### src/rtl/alu_pkg.sv
// rtl/alu_pkg.sv - shared ALU width, add/sub op encoding and a sizing helper
package alu_pkg;

    localparam int ALU_W = 18;

    typedef enum logic {
        ALU_ADD = 1'b0,
        ALU_SUB = 1'b1
    } alu_op_e;

    function automatic int ceil_div(input int num, input int den);
        return (num + den - 1) / den;
    endfunction

endpackage

### src/rtl/adder_pipe_slice.sv
// rtl/adder_pipe_slice.sv - W-bit ripple-carry slice built from a full_adder chain
module adder_pipe_slice #(
    parameter int W = 6
) (
    input  logic [W-1:0] a,
    input  logic [W-1:0] b,
    input  logic         cin,
    output logic [W-1:0] sum,
    output logic         cout
);

    logic [W:0] c;

    assign c[0] = cin;

    for (genvar i = 0; i < W; i++) begin : g_fa
        full_adder u_fa (
            .a    (a[i]),
            .b    (b[i]),
            .cin  (c[i]),
            .sum  (sum[i]),
            .cout (c[i+1])
        );
    end

    assign cout = c[W];

endmodule

### src/rtl/full_adder.sv
// rtl/full_adder.sv - single-bit full adder cell
module full_adder (
    input  logic a,
    input  logic b,
    input  logic cin,
    output logic sum,
    output logic cout
);

    assign sum  = a ^ b ^ cin;
    assign cout = (a & b) | (cin & (a ^ b));

endmodule

### src/rtl/adder_pipe.sv
// rtl/adder_pipe.sv - pipelined valid/ready add/subtract, carry chain split into STAGES slices
// Optional signed-overflow output enabled by defining ADDER_PIPE_OVF_EN.
module adder_pipe
    import alu_pkg::*;
#(
    parameter int N      = ALU_W,
    parameter int STAGES = 3
) (
    input  logic         clk,
    input  logic         rst_n,
    input  logic         in_valid,
    output logic         in_ready,
    input  logic [N-1:0] a,
    input  logic [N-1:0] b,
    input  logic         cin,
    input  logic         sub,
    output logic         out_valid,
    input  logic         out_ready,
    output logic [N-1:0] sum,
    output logic         cout
`ifdef ADDER_PIPE_OVF_EN
    ,
    output logic         ovf
`endif
);

    localparam int W      = (STAGES > 0) ? ceil_div(N, STAGES) : 1;
    localparam int LAST_W = N - W * (STAGES - 1);

    if (STAGES < 1 || LAST_W < 1) begin : g_bad_cfg
        $error("adder_pipe: STAGES=%0d leaves an empty slice for N=%0d", STAGES, N);
    end

    alu_op_e        op;
    logic [N-1:0]   bp;
    logic           c0;
    logic [STAGES:0] rdy;

    // Subtraction is a + ~b + 1, so the incoming cin is ignored for sub.
    assign op       = alu_op_e'(sub);
    assign bp       = (op == ALU_SUB) ? ~b : b;
    assign c0       = (op == ALU_SUB) ? 1'b1 : cin;
    assign rdy[STAGES] = out_ready;
    assign in_ready = rdy[0];

    for (genvar k = 0; k < STAGES; k++) begin : g_st
        localparam int LO = k * W;
        localparam int HI = (k == STAGES - 1) ? N - 1 : LO + W - 1;

        logic [N-1:LO] ai;
        logic [N-1:LO] bi;
        logic          ci;
        logic          vin;
        logic [HI:LO]  snew;
        logic          cnew;
        logic [HI:0]   s_next;
        logic [HI:0]   s_q;
        logic          c_q;
        logic          v_q;

        // ai/bi hold only the operand bits not yet consumed by earlier slices.
        if (k == 0) begin : g_src
            assign ai     = a;
            assign bi     = bp;
            assign ci     = c0;
            assign vin    = in_valid;
            assign s_next = snew;
        end else begin : g_src
            assign ai     = g_st[k-1].g_op.a_q;
            assign bi     = g_st[k-1].g_op.b_q;
            assign ci     = g_st[k-1].c_q;
            assign vin    = g_st[k-1].v_q;
            assign s_next = {snew, g_st[k-1].s_q};
        end

        adder_pipe_slice #(.W(HI - LO + 1)) u_slice (
            .a    (ai[HI:LO]),
            .b    (bi[HI:LO]),
            .cin  (ci),
            .sum  (snew),
            .cout (cnew)
        );

        assign rdy[k] = !v_q || rdy[k+1];

        always_ff @(posedge clk or negedge rst_n) begin
            if (!rst_n) begin
                v_q <= 1'b0;
                c_q <= 1'b0;
                s_q <= '0;
            end else if (rdy[k]) begin
                v_q <= vin;
                if (vin) begin
                    c_q <= cnew;
                    s_q <= s_next;
                end
            end
        end

        if (k < STAGES - 1) begin : g_op
            logic [N-1:HI+1] a_q;
            logic [N-1:HI+1] b_q;

            always_ff @(posedge clk or negedge rst_n) begin
                if (!rst_n) begin
                    a_q <= '0;
                    b_q <= '0;
                end else if (rdy[k] && vin) begin
                    a_q <= ai[N-1:HI+1];
                    b_q <= bi[N-1:HI+1];
                end
            end
        end else begin : g_out
            assign sum       = s_q;
            assign cout      = c_q;
            assign out_valid = v_q;

`ifdef ADDER_PIPE_OVF_EN
            // Sign bits of A and B' are the top operand bits consumed by this last slice.
            logic ovf_q;

            always_ff @(posedge clk or negedge rst_n) begin
                if (!rst_n) begin
                    ovf_q <= 1'b0;
                end else if (rdy[k] && vin) begin
                    ovf_q <= (ai[N-1] == bi[N-1]) && (s_next[N-1] != ai[N-1]);
                end
            end

            assign ovf = ovf_q;
`endif
        end
    end

endmodule

### config.mk
export PLATFORM = ihp-sg13g2
export DESIGN_NAME = adder_pipe
export DESIGN_NICKNAME = d
export VERILOG_FILES = /design/src/rtl/alu_pkg.sv /design/src/rtl/adder_pipe_slice.sv /design/src/rtl/full_adder.sv /design/src/rtl/adder_pipe.sv
export SDC_FILE = /design/constraint.sdc
export NUM_CORES = 1
export LEC_CHECK = 0
export CORE_ASPECT_RATIO = 1.25
export CORE_MARGIN = 20
export CORE_UTILIZATION = 63
export CTS_BUF_LIST = sg13g2_buf_4
export CTS_CLUSTER_DIAMETER = 120
export DETAILED_ROUTE_END_ITERATION = 8
export DONT_BUFFER_PORTS = 1
export GPL_ROUTABILITY_DRIVEN = 1
export PLACE_DENSITY = 0.82
export SLEW_MARGIN = 25
export SYNTH_ARGS = -nofsm -noshare
export SYNTH_HDL_FRONTEND = slang
export SYNTH_SLANG_ARGS = --single-unit
### constraint.sdc
create_clock -name clk -period 1.5 [get_ports clk]
set_input_delay 0.075 -clock clk [delete_from_list [all_inputs] [get_ports clk]]
set_output_delay 0.075 -clock clk [all_outputs]
set_load 0.005 [all_outputs]
# Word-level counts from Yosys, hierarchy flattened
# Index checks and enable logic that the tools add are counted.
[totals]
ff_bits = 78
latchBits = 0
mem_bits_rw = 0
rom_bits = 0
inputBits = 42
out_inout_bits = 21
word_cells = 117
n_memories = 0
[op_classes]
addsub = 0
mul = 0
div = 0
order_cmp = 0
n_eq_ne = 0
shift = 0
muxes = 2
bitwise_logic = 91
n_reduce_logical = 11
[op_table]
columns = ["cell", "count"]
rows = [
  ["1-bit AND", 36],
  ["1-bit bitwise XOR", 36],
  ["18-bit 2-to-1 mux", 1],
  ["18-bit inverter", 1],
  ["1-bit OR", 18],
  ["2-bit AND reduction", 3],
  ["1-bit zero test", 3],
  ["1-bit logical OR", 3],
  ["1-bit logical AND", 2],
  ["1-bit 2-to-1 mux", 1],
]

# Logic depth before layout (Yosys ltp)
# Gate-level depths: netlist of run 1.
[logic_depth]
ltp_word = 15
ltp_mapped = 8
mapped_depth_nobuf = 7

# Modules after synthesis
# Synthesis of run 1 repeated with hierarchy kept, for this count alone.
[hier_totals]
cells_unflattened = 282
hier_area_um2 = 6662.5
[modules_own_cells]
columns = ["module", "n_inst", "cells_each", "area_per_inst_um2", "seq_area_each_um2"]
rows = [
  ["adder_pipe", 1, 192, 5715.4, 3821.1],
  ["full_adder", 18, 5, 52.6, 0.0],
]

# Worst setup path before layout of run 1
# Ideal clock, no wire load.
[synth_path]
path_kind = "register to register"
from = "reg g_st[1].c_q"
to = "reg g_st[2].s_q[17], in the netlist sum[17]"
arrival_time_ns = 0.991
required_time_ns = 1.372
slack_ns = 0.381
path_stages_with_launch = 8
n_path_buf = 0
cell_sequence = "dfrbpq_1 a21o_1 o21ai_1 o21ai_1 a221oi_1 nor2_1 xnor2_1 o21ai_1"
[synth_between]
elab_chain_cells = 11
[synth_rtl]
columns = ["item", "line_no", "source"]
rows = [
  ["start: declaration", "adder_pipe.sv:58", "logic c_q;"],
  ["start signal: assignment", "adder_pipe.sv:94", "c_q <= cnew;"],
  ["1-bit AND", "full_adder.sv:11", "assign cout = (a & b) | (cin & (a ^ b));"],
  ["1-bit OR", "full_adder.sv:11", ""],
  ["1-bit AND", "full_adder.sv:11", ""],
  ["1-bit OR", "full_adder.sv:11", ""],
  ["1-bit AND", "full_adder.sv:11", ""],
  ["1-bit OR", "full_adder.sv:11", ""],
  ["1-bit AND", "full_adder.sv:11", ""],
  ["1-bit OR", "full_adder.sv:11", ""],
  ["1-bit AND", "full_adder.sv:11", ""],
  ["1-bit OR", "full_adder.sv:11", ""],
  ["1-bit bitwise XOR", "full_adder.sv:10", "assign sum = a ^ b ^ cin;"],
  ["end signal: assignment", "adder_pipe.sv:95", "s_q <= s_next;"],
  ["end: declaration", "adder_pipe.sv:57", "logic [HI:0] s_q;"],
]
# Every way passes these cells.
# A chain may end at the register's enable or synchronous reset.

# Worst setup path in the final report of run 1
# Same ends and word-level chain as after synthesis.

==> impl_metrics.toml, run 1 <==
[global_routing]
grt_max_degree = 79
antenna_found_initial = 0
overflow = 0
grt_pass1_wl_um = 18200
groute.usage.overall_pct = 7.67
grt_pass1_vias = 2738

[timing]
finalSetupTns_ns = 0
setup_viol = 0
drv_fanout = 3
holdWs_ns = 0.00676
relSlewSlack_pct = 64.9
post-route-min-period_ns = 1.35
tightestPinTransition_ns = 0.879
max_freq_mhz = 742
rsz0062_at_grt = "no"
fin_ws_ns = 0.153
finalClockSkew_ns = 0.00455
period_share_pct = 89.8
hold_viol = 0
drv_slew = 0

[outcome]
violations = "fanout limit"
run_status = "finished with violations"

[setup_path]
crit_chain = "a21o_1, o21ai_1, o21ai_1, a221oi_1, nor2_1, xnor2_1, o21ai_1"
path_max_fanout = 4
path_common_cell = "o21ai_1"
slowest_delay_ns = 0.26
arrival_ns = 1.50
startpoint_type = "flop"
required_ns = 1.66
crit_type = "flop to flop"
cp_slowest_cell = "a221oi_1"
end_kind = "flop"

[yosys]
seq_area_frac_synth_pct = 53.5
syn_nets = 416
synth_cells = 374
synth_area_um2 = 7140
yosysWarningCount = 1
ys_top_cells_by_area = "dfrbpq_1 53%, mux2_1 11%, xnor2_1 6.9%"
synth_flop_cell = "dfrbpq_1"
syn_avg_cell_area_um2 = 19.1
synth_seq_cells = 78
synth_top_area_share_pct = 53.5
synth_top_area_cell = "dfrbpq_1"
synth_cell_types = 28

[floorplan]
nWellTaps = 0
die_area_um2 = 21500
initial_utilization_pct = 66.3
placementRows = 30
io_pins = 63
die_width_um = 135
coreArea_um2 = 10800
die_h_um = 159

[cts]
clockBufferDepth = 2
cts_buffers = 17
cts_num_sinks = 78
cts.repair.resized = 0
clk_latency_ns = 0.29
path_clk_slew_ns = 0.04
cts_htree_levels = 4
postCtsSetupRepairBufs = 0
cts_hold_buf = 42
cts_tree = "built"
clockRootBuffer = "buf_4"

[cells_and_area]
fin_nets = 481
seqCellArea_um2 = 3820
layout_common_cells = "78 x dfrbpq_1, 49 x o21ai_1, 44 x mux2_1"
drive_gt1_share_pct = 5.92
areaGrowthSynthToFinish_pct = 14.5
antenna_cells = 0
multi_input_area_um2 = 3170
utilization_pct = 75.9
fillers = 419
final_common_cell = "dfrbpq_1"

[placement]
globalplace.congestion = 0.533
hpwl_um = 8330
place_ws_ns = 0.169
portBuffers = 0

[power]
pwr-share-seq_pct = 66.9
p_leak_nw = 229
comb_power_share_pct = 18.5
p_sw_mw = 1.23
p_per_area_nw_per_um2 = 722
p_clk_share_pct = 14.6
total_power_mw = 5.90
power.internal_mw = 4.67
peakVddDrop_uv = 6300
switching_share_pct = 20.9

[routing]
drt-vias-per-instance = 6.34
drt_iter0_drc = 128
wl_um = 11900
ant_nets = 0
drt_pass1_iterations = 4
wire_per_inst_um = 27.1
drcViolationCount = 0
dr_total_vias = 2785

[job]
max-cap-violations = 0

[min_path]
hp-class = "input pin to flop"
## worst max-delay path, delay by kind of cell, from the launching register on
kind            cells  cell delay (ns)
xor+xnor            1             0.12
flops               1             0.22
simple gates        1             0.11
compound gates      5             0.77
## state kept, by name (all words and copies together) (netlist names)
| signal | count |
|---|---|
| cout | 1 |
| g_st.c_q | 2 |
| g_st.g_op.a_q | 18 |
| g_st.g_op.b_q | 18 |
| g_st.s_q | 18 |
| g_st.v_q | 2 |
| out_valid | 1 |
| sum | 18 |
## logic make-up after synthesis
kind of cell,synth area share [%]
buffers and inverters,2.11
DFF,53.5
and+or+nand+nor,12.8
AOI/OAI and AO/OA,10.5
xor gates and xnor gates,9.96
muxes,11.2
## final timing paths
check	startpoint	end	slack, ns	cells after the start
max	g_st[1].c_q	sum[17]	0.15	7
min reg2reg	g_st[1].s_q[10]	g_st[1].s_q[10]	0.29	2
min in group asynchronous	rst_n	g_st[1].s_q[10]	1.05	1
max in group asynchronous	rst_n	sum[5]	0.30	2
min	a[4]	g_st[0].s_q[4]	0.007	3
max reg2reg	g_st[1].c_q	sum[17]	0.15	7
## per-layer routing
layer	vias up	wire length, um	share of wire [%]	GRT usage [%]
Metal3	47	4750	40	10.7
Metal2	1257	6920	58	21.0
Metal1	1481	-	-	-
Metal4	0	220	1.9	0
Metal5	-	0	0	0
## area by class of cell
type | count | area share (%)
Clock buffer | 17 | 3.02
Multi-Input combinational cell | 277 | 38.8
Inverter | 4 | 0.266
Sequential cell | 78 | 46.7
Clock inverter | 2 | 0.133
Timing Repair Buffer | 61 | 11.1
## stage by stage
stage / area [um^2] / cells
2_1_floorplan: 7140 / 374
3_3_place_gp: 7170 / 376
3_5_place_dp: 7170 / 376
4_1_cts: 8120 / 437
5_1_grt: 8180 / 439
6_report: 8180 / 439
## power by group through the flow
stage	Sequential [mW]	Combinational [mW]	Clock, mW
after global placement	3.98	0.927	0
final	3.95	1.09	0.859
after global routing	4.01	1.21	0.950
after detailed placement	4.00	0.967	0
after CTS	3.97	1.06	0.864
after floorplan	3.86	0.832	0
## synthesized netlist by cell type, types with 2 or more instances
master	count
dfrbpq_1	78
o21ai_1	49
mux2_1	44
nand2_1	42
xnor2_1	34
nor2_1	20
xor2_1	15
a21oi_1	14
buf_1	12
nand2b_1	12
a221oi_1	7
nand3_1	7
and2_1	5
inv_1	4
nor2b_1	4
nor3_1	4
or4_1	4
a21o_1	3
nand4_1	3
or2_1	3
a21oi_2	2
buf_2	2
Note: power is estimated with default switching activity, not from simulation.
==> inputs of run 2 (changes only) <==
--- a/config.mk
+++ b/config.mk
@@ -5,6 +5,7 @@
 export SDC_FILE = /design/constraint.sdc
 export NUM_CORES = 1
 export LEC_CHECK = 0
+export ABC_AREA = 1
 export CORE_ASPECT_RATIO = 1.25
 export CORE_MARGIN = 20
 export CORE_UTILIZATION = 63
==> run 2 against run 1 <==
Against the previous run:
- power up 0.56%
- die area down 5.3%
- largest cell class unchanged
- non-clock buffer count rose by 1
- sequential share of layout area rose by 3.3 points
- routed wire length shrank 12%
- synthesized area decreased by 7.3%
- the run still ends with fanout limit unresolved
==> impl_metrics.toml, run 2 <==
[yosys]
syn_nets = 400
synth_area_um2 = 6620
synth_top_area_cell = "dfrbpq_1"
seq_area_frac_synth_pct = 57.7
synth_seq_cells = 78
synth_most_common_cell = "dfrbpq_1"
synth_common_cells = "78 x dfrbpq_1, 67 x nand2_1, 35 x o21ai_1"
ys_top_cells_by_area = "dfrbpq_1 58%, nand2_1 7.3%, xnor2_1 6.6%"
yosysWarningCount = 1
synth_cell_types = 22
synth_cells = 358
syn_avg_cell_area_um2 = 18.5
synth_flop_cell = "dfrbpq_1"
synth_top_area_share_pct = 57.7

[routing]
metal4_length_um = 241
drt_pass1_iterations = 4
wl_metal3_um = 4040
wire_per_inst_um = 24.5
drt-vias-per-instance = 5.82
ant_nets = 0
wl_um = 10400
drcViolationCount = 0
dr_total_vias = 2472
drt_iter0_drc = 147
wl_metal2_um = 6150

[setup_path]
cp-startpoint = "g_st[1].g_op.a_q[12]"
end_kind = "flop"
crit_type = "flop to flop"
path_max_fanout = 2
arrival_ns = 1.46
required_ns = 1.67
r2r-end = "sum[17]"
reg2reg_from = "g_st[1].g_op.a_q[12]"
rrSetupSlack_ns = 0.20
endpoint = "sum[17]"
startpoint_type = "flop"
reg2regPathDepth = 14

[cells_and_area]
final_common_cell = "dfrbpq_1"
fillers = 388
fin_area_um2 = 7640
antenna_cells = 0
drive_gt1_share_pct = 7.76
layout_common_cells = "78 x dfrbpq_1, 67 x nand2_1, 40 x dlygate4sd3_1"
utilization_pct = 76.4
fin_nets = 467
multi_input_area_um2 = 2510
stdcell_count = 425
seqCellArea_um2 = 3820
areaGrowthSynthToFinish_pct = 15.3

[global_routing]
grt_pass1_wl_um = 16300
antenna_found_initial = 0
groute.usage.overall_pct = 7.39
grt_pass1_vias = 2490
overflow = 0
grt_max_degree = 79

[cts]
cts_tree = "built"
cts_buffers = 17
path_clk_slew_ns = 0.04
clockRootBuffer = "buf_4"
clk_latency_ns = 0.28
cts_num_sinks = 78
clockBufferDepth = 2
postCtsSetupRepairBufs = 0
cts.repair.resized = 0
cts_htree_levels = 4

[min_path]
hp-class = "input pin to flop"
hp-start = "in_valid"

[floorplan]
coreArea_um2 = 10000
io_pins = 63
die_width_um = 132
die_h_um = 155
initial_utilization_pct = 66.2
nWellTaps = 0
placementRows = 29
die_area_um2 = 20400

[timing]
fin_ws_ns = 0.203
period_share_pct = 86.5
max_freq_mhz = 771
tightestPinTransition_ns = 0.620
rsz0062_at_grt = "no"
finalClockSkew_ns = 0.00512
relSlewSlack_pct = 75.3
setup_viol = 0
drv_fanout = 3
holdWs_ns = 0.0215
post-route-min-period_ns = 1.30
finalSetupTns_ns = 0
drv_slew = 0
hold_viol = 0

[placement]
dpl.cell_count = 365
placed_area_um2 = 6680
hpwl_um = 7200
globalplace.congestion = 0.530
place_ws_ns = 0.214
portBuffers = 0

[outcome]
run_status = "finished with violations"
violations = "fanout limit"

[power]
p_per_area_nw_per_um2 = 777
total_power_mw = 5.94
p_leak_nw = 208
peakVddDrop_uv = 7260

[job]
max-cap-violations = 0
[run 2: worst min-delay path by stage]
| stage | slack, ns | to | cells past startpoint |
|---|---|---|---|
| finish | 0.02 | g_st[0].g_op.b_q[8] | 2 |
| global route | 0.004 | g_st[0].g_op.b_q[8] | 2 |
| CTS | -0.1 | g_st[0].g_op.b_q[6] | 0 |
| detailed placement | 0.20 | g_st[0].g_op.a_q[6] | 2 |
| global placement | 0.19 | g_st[0].g_op.a_q[6] | 2 |
| floorplan | 0.17 | cout | 0 |
[run 2: kinds of logic after synthesis]
logic type / after synthesis / share of synthesized area [%]
buffers and inverters: 41 / 4.47
XOR/XNOR: 49 / 10.7
flip-flops: 78 / 57.7
AO/OA/AOI/OAI: 61 / 8.57
multiplexers: 22 / 6.03
AND/OR/NAND/NOR: 107 / 12.5
[run 2: report_power, final]
part	internal [mW]	switching, mW
Sequential	3.67	0.282
Combinational	0.592	0.553
Clock	0.416	0.425
Total	4.68	1.26
[run 2: what timing repair did]
item,CTS,global route
setup endpoints to repair,0,0
hold buffers,37,4
hold endpoints to repair,105,25
[run 2: worst max-delay path: stages, from the launching register on]
cell      delay (ns)
dfrbpq_1        0.20
xor2_1          0.15
nand2_1         0.07
o21ai_1         0.07
nand2_1         0.07
o21ai_1         0.07
nand2_1         0.09
nand2_1         0.07
nand2_1         0.07
nand2_1         0.07
nand2_1         0.07
nand2_1         0.04
nand2_1         0.06
nand3_1         0.05
nand2_1         0.04
[run 2: cell type report]
type / count / share of cell area (%)
repair buffers: 62 / 11.8
flip-flops and latches: 78 / 50.0
inverters: 27 / 2.00
clock buffers: 17 / 3.23
clock inverters: 2 / 0.143
multi-input cells: 239 / 32.8
[run 2: per-layer routing]
layer	global-route usage, %	part of all wire, %	vias up
Metal2	20.6	59	1091
Metal1	-	-	1352
Metal4	0	2.3	0
Metal3	10.3	39	29
Metal5	0	0	-
==> inputs of run 3 (changes only) <==
--- a/config.mk
+++ b/config.mk
@@ -8,13 +8,13 @@
 export ABC_AREA = 1
 export CORE_ASPECT_RATIO = 1.25
 export CORE_MARGIN = 20
-export CORE_UTILIZATION = 63
+export CORE_UTILIZATION = 40
 export CTS_BUF_LIST = sg13g2_buf_4
 export CTS_CLUSTER_DIAMETER = 120
 export DETAILED_ROUTE_END_ITERATION = 8
 export DONT_BUFFER_PORTS = 1
 export GPL_ROUTABILITY_DRIVEN = 1
-export PLACE_DENSITY = 0.82
+export PLACE_DENSITY = 0.55
 export SLEW_MARGIN = 25
 export SYNTH_ARGS = -nofsm -noshare
 export SYNTH_HDL_FRONTEND = slang
==> run 3 against run 2 <==
Against the previous run:
- the run still ends with fanout limit unresolved
- global-route usage down 2.3 points
- sequential cell count did not move
- setup slack improved by 0.037 ns
- power shrank 0.32%
- die area grew 40%
- combinational power is essentially flat
- non-clock buffer count is 1 higher
- utilization decreased by 29 points
- hold slack got worse by 0.00056 ns
- first-iteration DRC count is 26% lower
- sequential share of layout area about the same
- clock-buffer cell count did not move
==> impl_metrics.toml, run 3 (same netlist as run 2, synthesis figures left out) <==
[outcome]
run_status = "finished with violations"
violations = "fanout limit"

[setup_path]
end_kind = "flop"
arrival_ns = 1.43
path_max_fanout = 3
crit_type = "flop to flop"
required_ns = 1.67
rrSetupSlack_ns = 0.24
startpoint_type = "flop"

[timing]
finalSetupTns_ns = 0
period_share_pct = 84.0
tightestPinTransition_ns = 0.635
drv_slew = 0
rsz0062_at_grt = "no"
max_freq_mhz = 794
finalClockSkew_ns = 0.00416
hold_viol = 0
drv_fanout = 3
relSlewSlack_pct = 74.7
setup_viol = 0
post-route-min-period_ns = 1.26

[routing]
drcViolationCount = 0
drt_pass1_iterations = 4
dr_total_vias = 2355
drt-vias-per-instance = 5.53
ant_nets = 0
wl_um = 10000
wire_per_inst_um = 23.6
drt_iter0_drc = 109

[cts]
clockRootBuffer = "buf_4"
cts_buffers = 17
cts_tree = "built"
cts_num_sinks = 78
clk_latency_ns = 0.28
postCtsSetupRepairBufs = 0
clockBufferDepth = 2
path_clk_slew_ns = 0.04
cts_htree_levels = 4

[placement]
portBuffers = 0
placed_area_um2 = 6680
hpwl_um = 7080
globalplace.congestion = 0.510

[cells_and_area]
antenna_cells = 0
fin_area_um2 = 7640
final_common_cell = "dfrbpq_1"
fin_nets = 468
layout_common_cells = "78 x dfrbpq_1, 67 x nand2_1, 40 x dlygate4sd3_1"
areaGrowthSynthToFinish_pct = 15.4
drive_gt1_share_pct = 8.22

[floorplan]
initial_utilization_pct = 41.3
die_area_um2 = 28500
die_width_um = 155
placementRows = 37
nWellTaps = 0
coreArea_um2 = 16000
die_h_um = 184
io_pins = 63

[power]
p_per_area_nw_per_um2 = 775
p_clk_share_pct = 14.5
power.internal_mw = 4.68
peakVddDrop_uv = 11400
comb_power_share_pct = 18.9
switching_share_pct = 21.0
p_sw_mw = 1.24
total_power_mw = 5.92
p_leak_nw = 574
pwr-share-seq_pct = 66.7

[global_routing]
grt_max_degree = 79
overflow = 0
groute.usage.overall_pct = 5.07
antenna_found_initial = 0
grt_pass1_wl_um = 15800
grt_pass1_vias = 2535

[min_path]
hp-class = "input pin to flop"

[job]
max-cap-violations = 0
-- run 3: changes by cell type in the layout (fill, tap and decap cells not counted) --
cell	delta
buf_1	-1
buf_2	+2
buf_4	+1
buf_8	-1
-- run 3: through the flow --
step | utilization, % | setup WS, ns | hold WS (ns) | std cells
3_3_place_gp | 41.7 | 0.276 | 0.193 | 366
2_1_floorplan | - | 0.365 | 0.172 | 358
4_1_cts | 47.1 | 0.226 | -0.0828 | 423
6_report | 47.6 | 0.240 | 0.0209 | 426
5_1_grt | 47.6 | 0.0345 | 0.00281 | 426
3_5_place_dp | 41.7 | 0.232 | 0.194 | 366
-- run 3: metal layers --
layer / wire [um] / share of wire [%] / global-route usage, % / up-vias
Metal2: 5370 / 53 / 12.5 / 991
Metal1: - / - / - / 1354
Metal5: 0 / 0 / 0 / -
Metal3: 4600 / 46 / 8.31 / 10
Metal4: 75 / 0.75 / 0 / 0
-- run 3: final cells by class --
cell class                      count  area, um^2
Clock buffer                       17         247
Clock inverter                      2        10.9
Fill cell                         912        8400
Inverter                           27         152
Multi-Input combinational cell    239        2510
Sequential cell                    78        3820
Timing Repair Buffer               63         904
-- run 3: worst paths after layout --
check	endpoint	cells after the start	from
setup / recovery	g_st[1].s_q[11]	14	g_st[0].g_op.b_q[6]
hold / removal	g_st[0].c_q	4	a[4]
setup reg to reg	g_st[1].s_q[11]	14	g_st[0].g_op.b_q[6]
hold reg to reg	g_st[1].g_op.a_q[13]	2	g_st[0].g_op.a_q[13]
max in group asynchronous	g_st[1].c_q	1	rst_n
min in group asynchronous	g_st[0].s_q[3]	1	rst_n
-- run 3: power by group through the flow --
stage	Sequential (mW)	Clock [mW]	Combinational [mW]
after global placement	4.00	0	0.991
after global routing	4.01	0.983	1.28
after CTS	3.97	0.905	1.09
after detailed placement	4.00	0	1.00
final	3.95	0.856	1.12
after floorplan	3.88	0	0.855
-- run 3: worst max-delay path: stages, from the launching register on --
cell and delay (ns):
dfrbpq_1 0.20, xor2_1 0.14, nand2_1 0.07, o21ai_1 0.07, nand2_1 0.08, o21ai_1 0.08, nand2_1 0.07, nand2_1 0.06
nand2_1 0.05, nand2_1 0.06, nand2_1 0.07, nand2_1 0.04, nand2_1 0.06, nand3_1 0.05, nand2_1 0.04
-- run 3: timing repair --
| action | in CTS | in global routing |
|---|---|---|
| hold buffers | 38 | 3 |
| gates resized for setup | 0 | 0 |
| hold endpoints to repair | 105 | 24 |
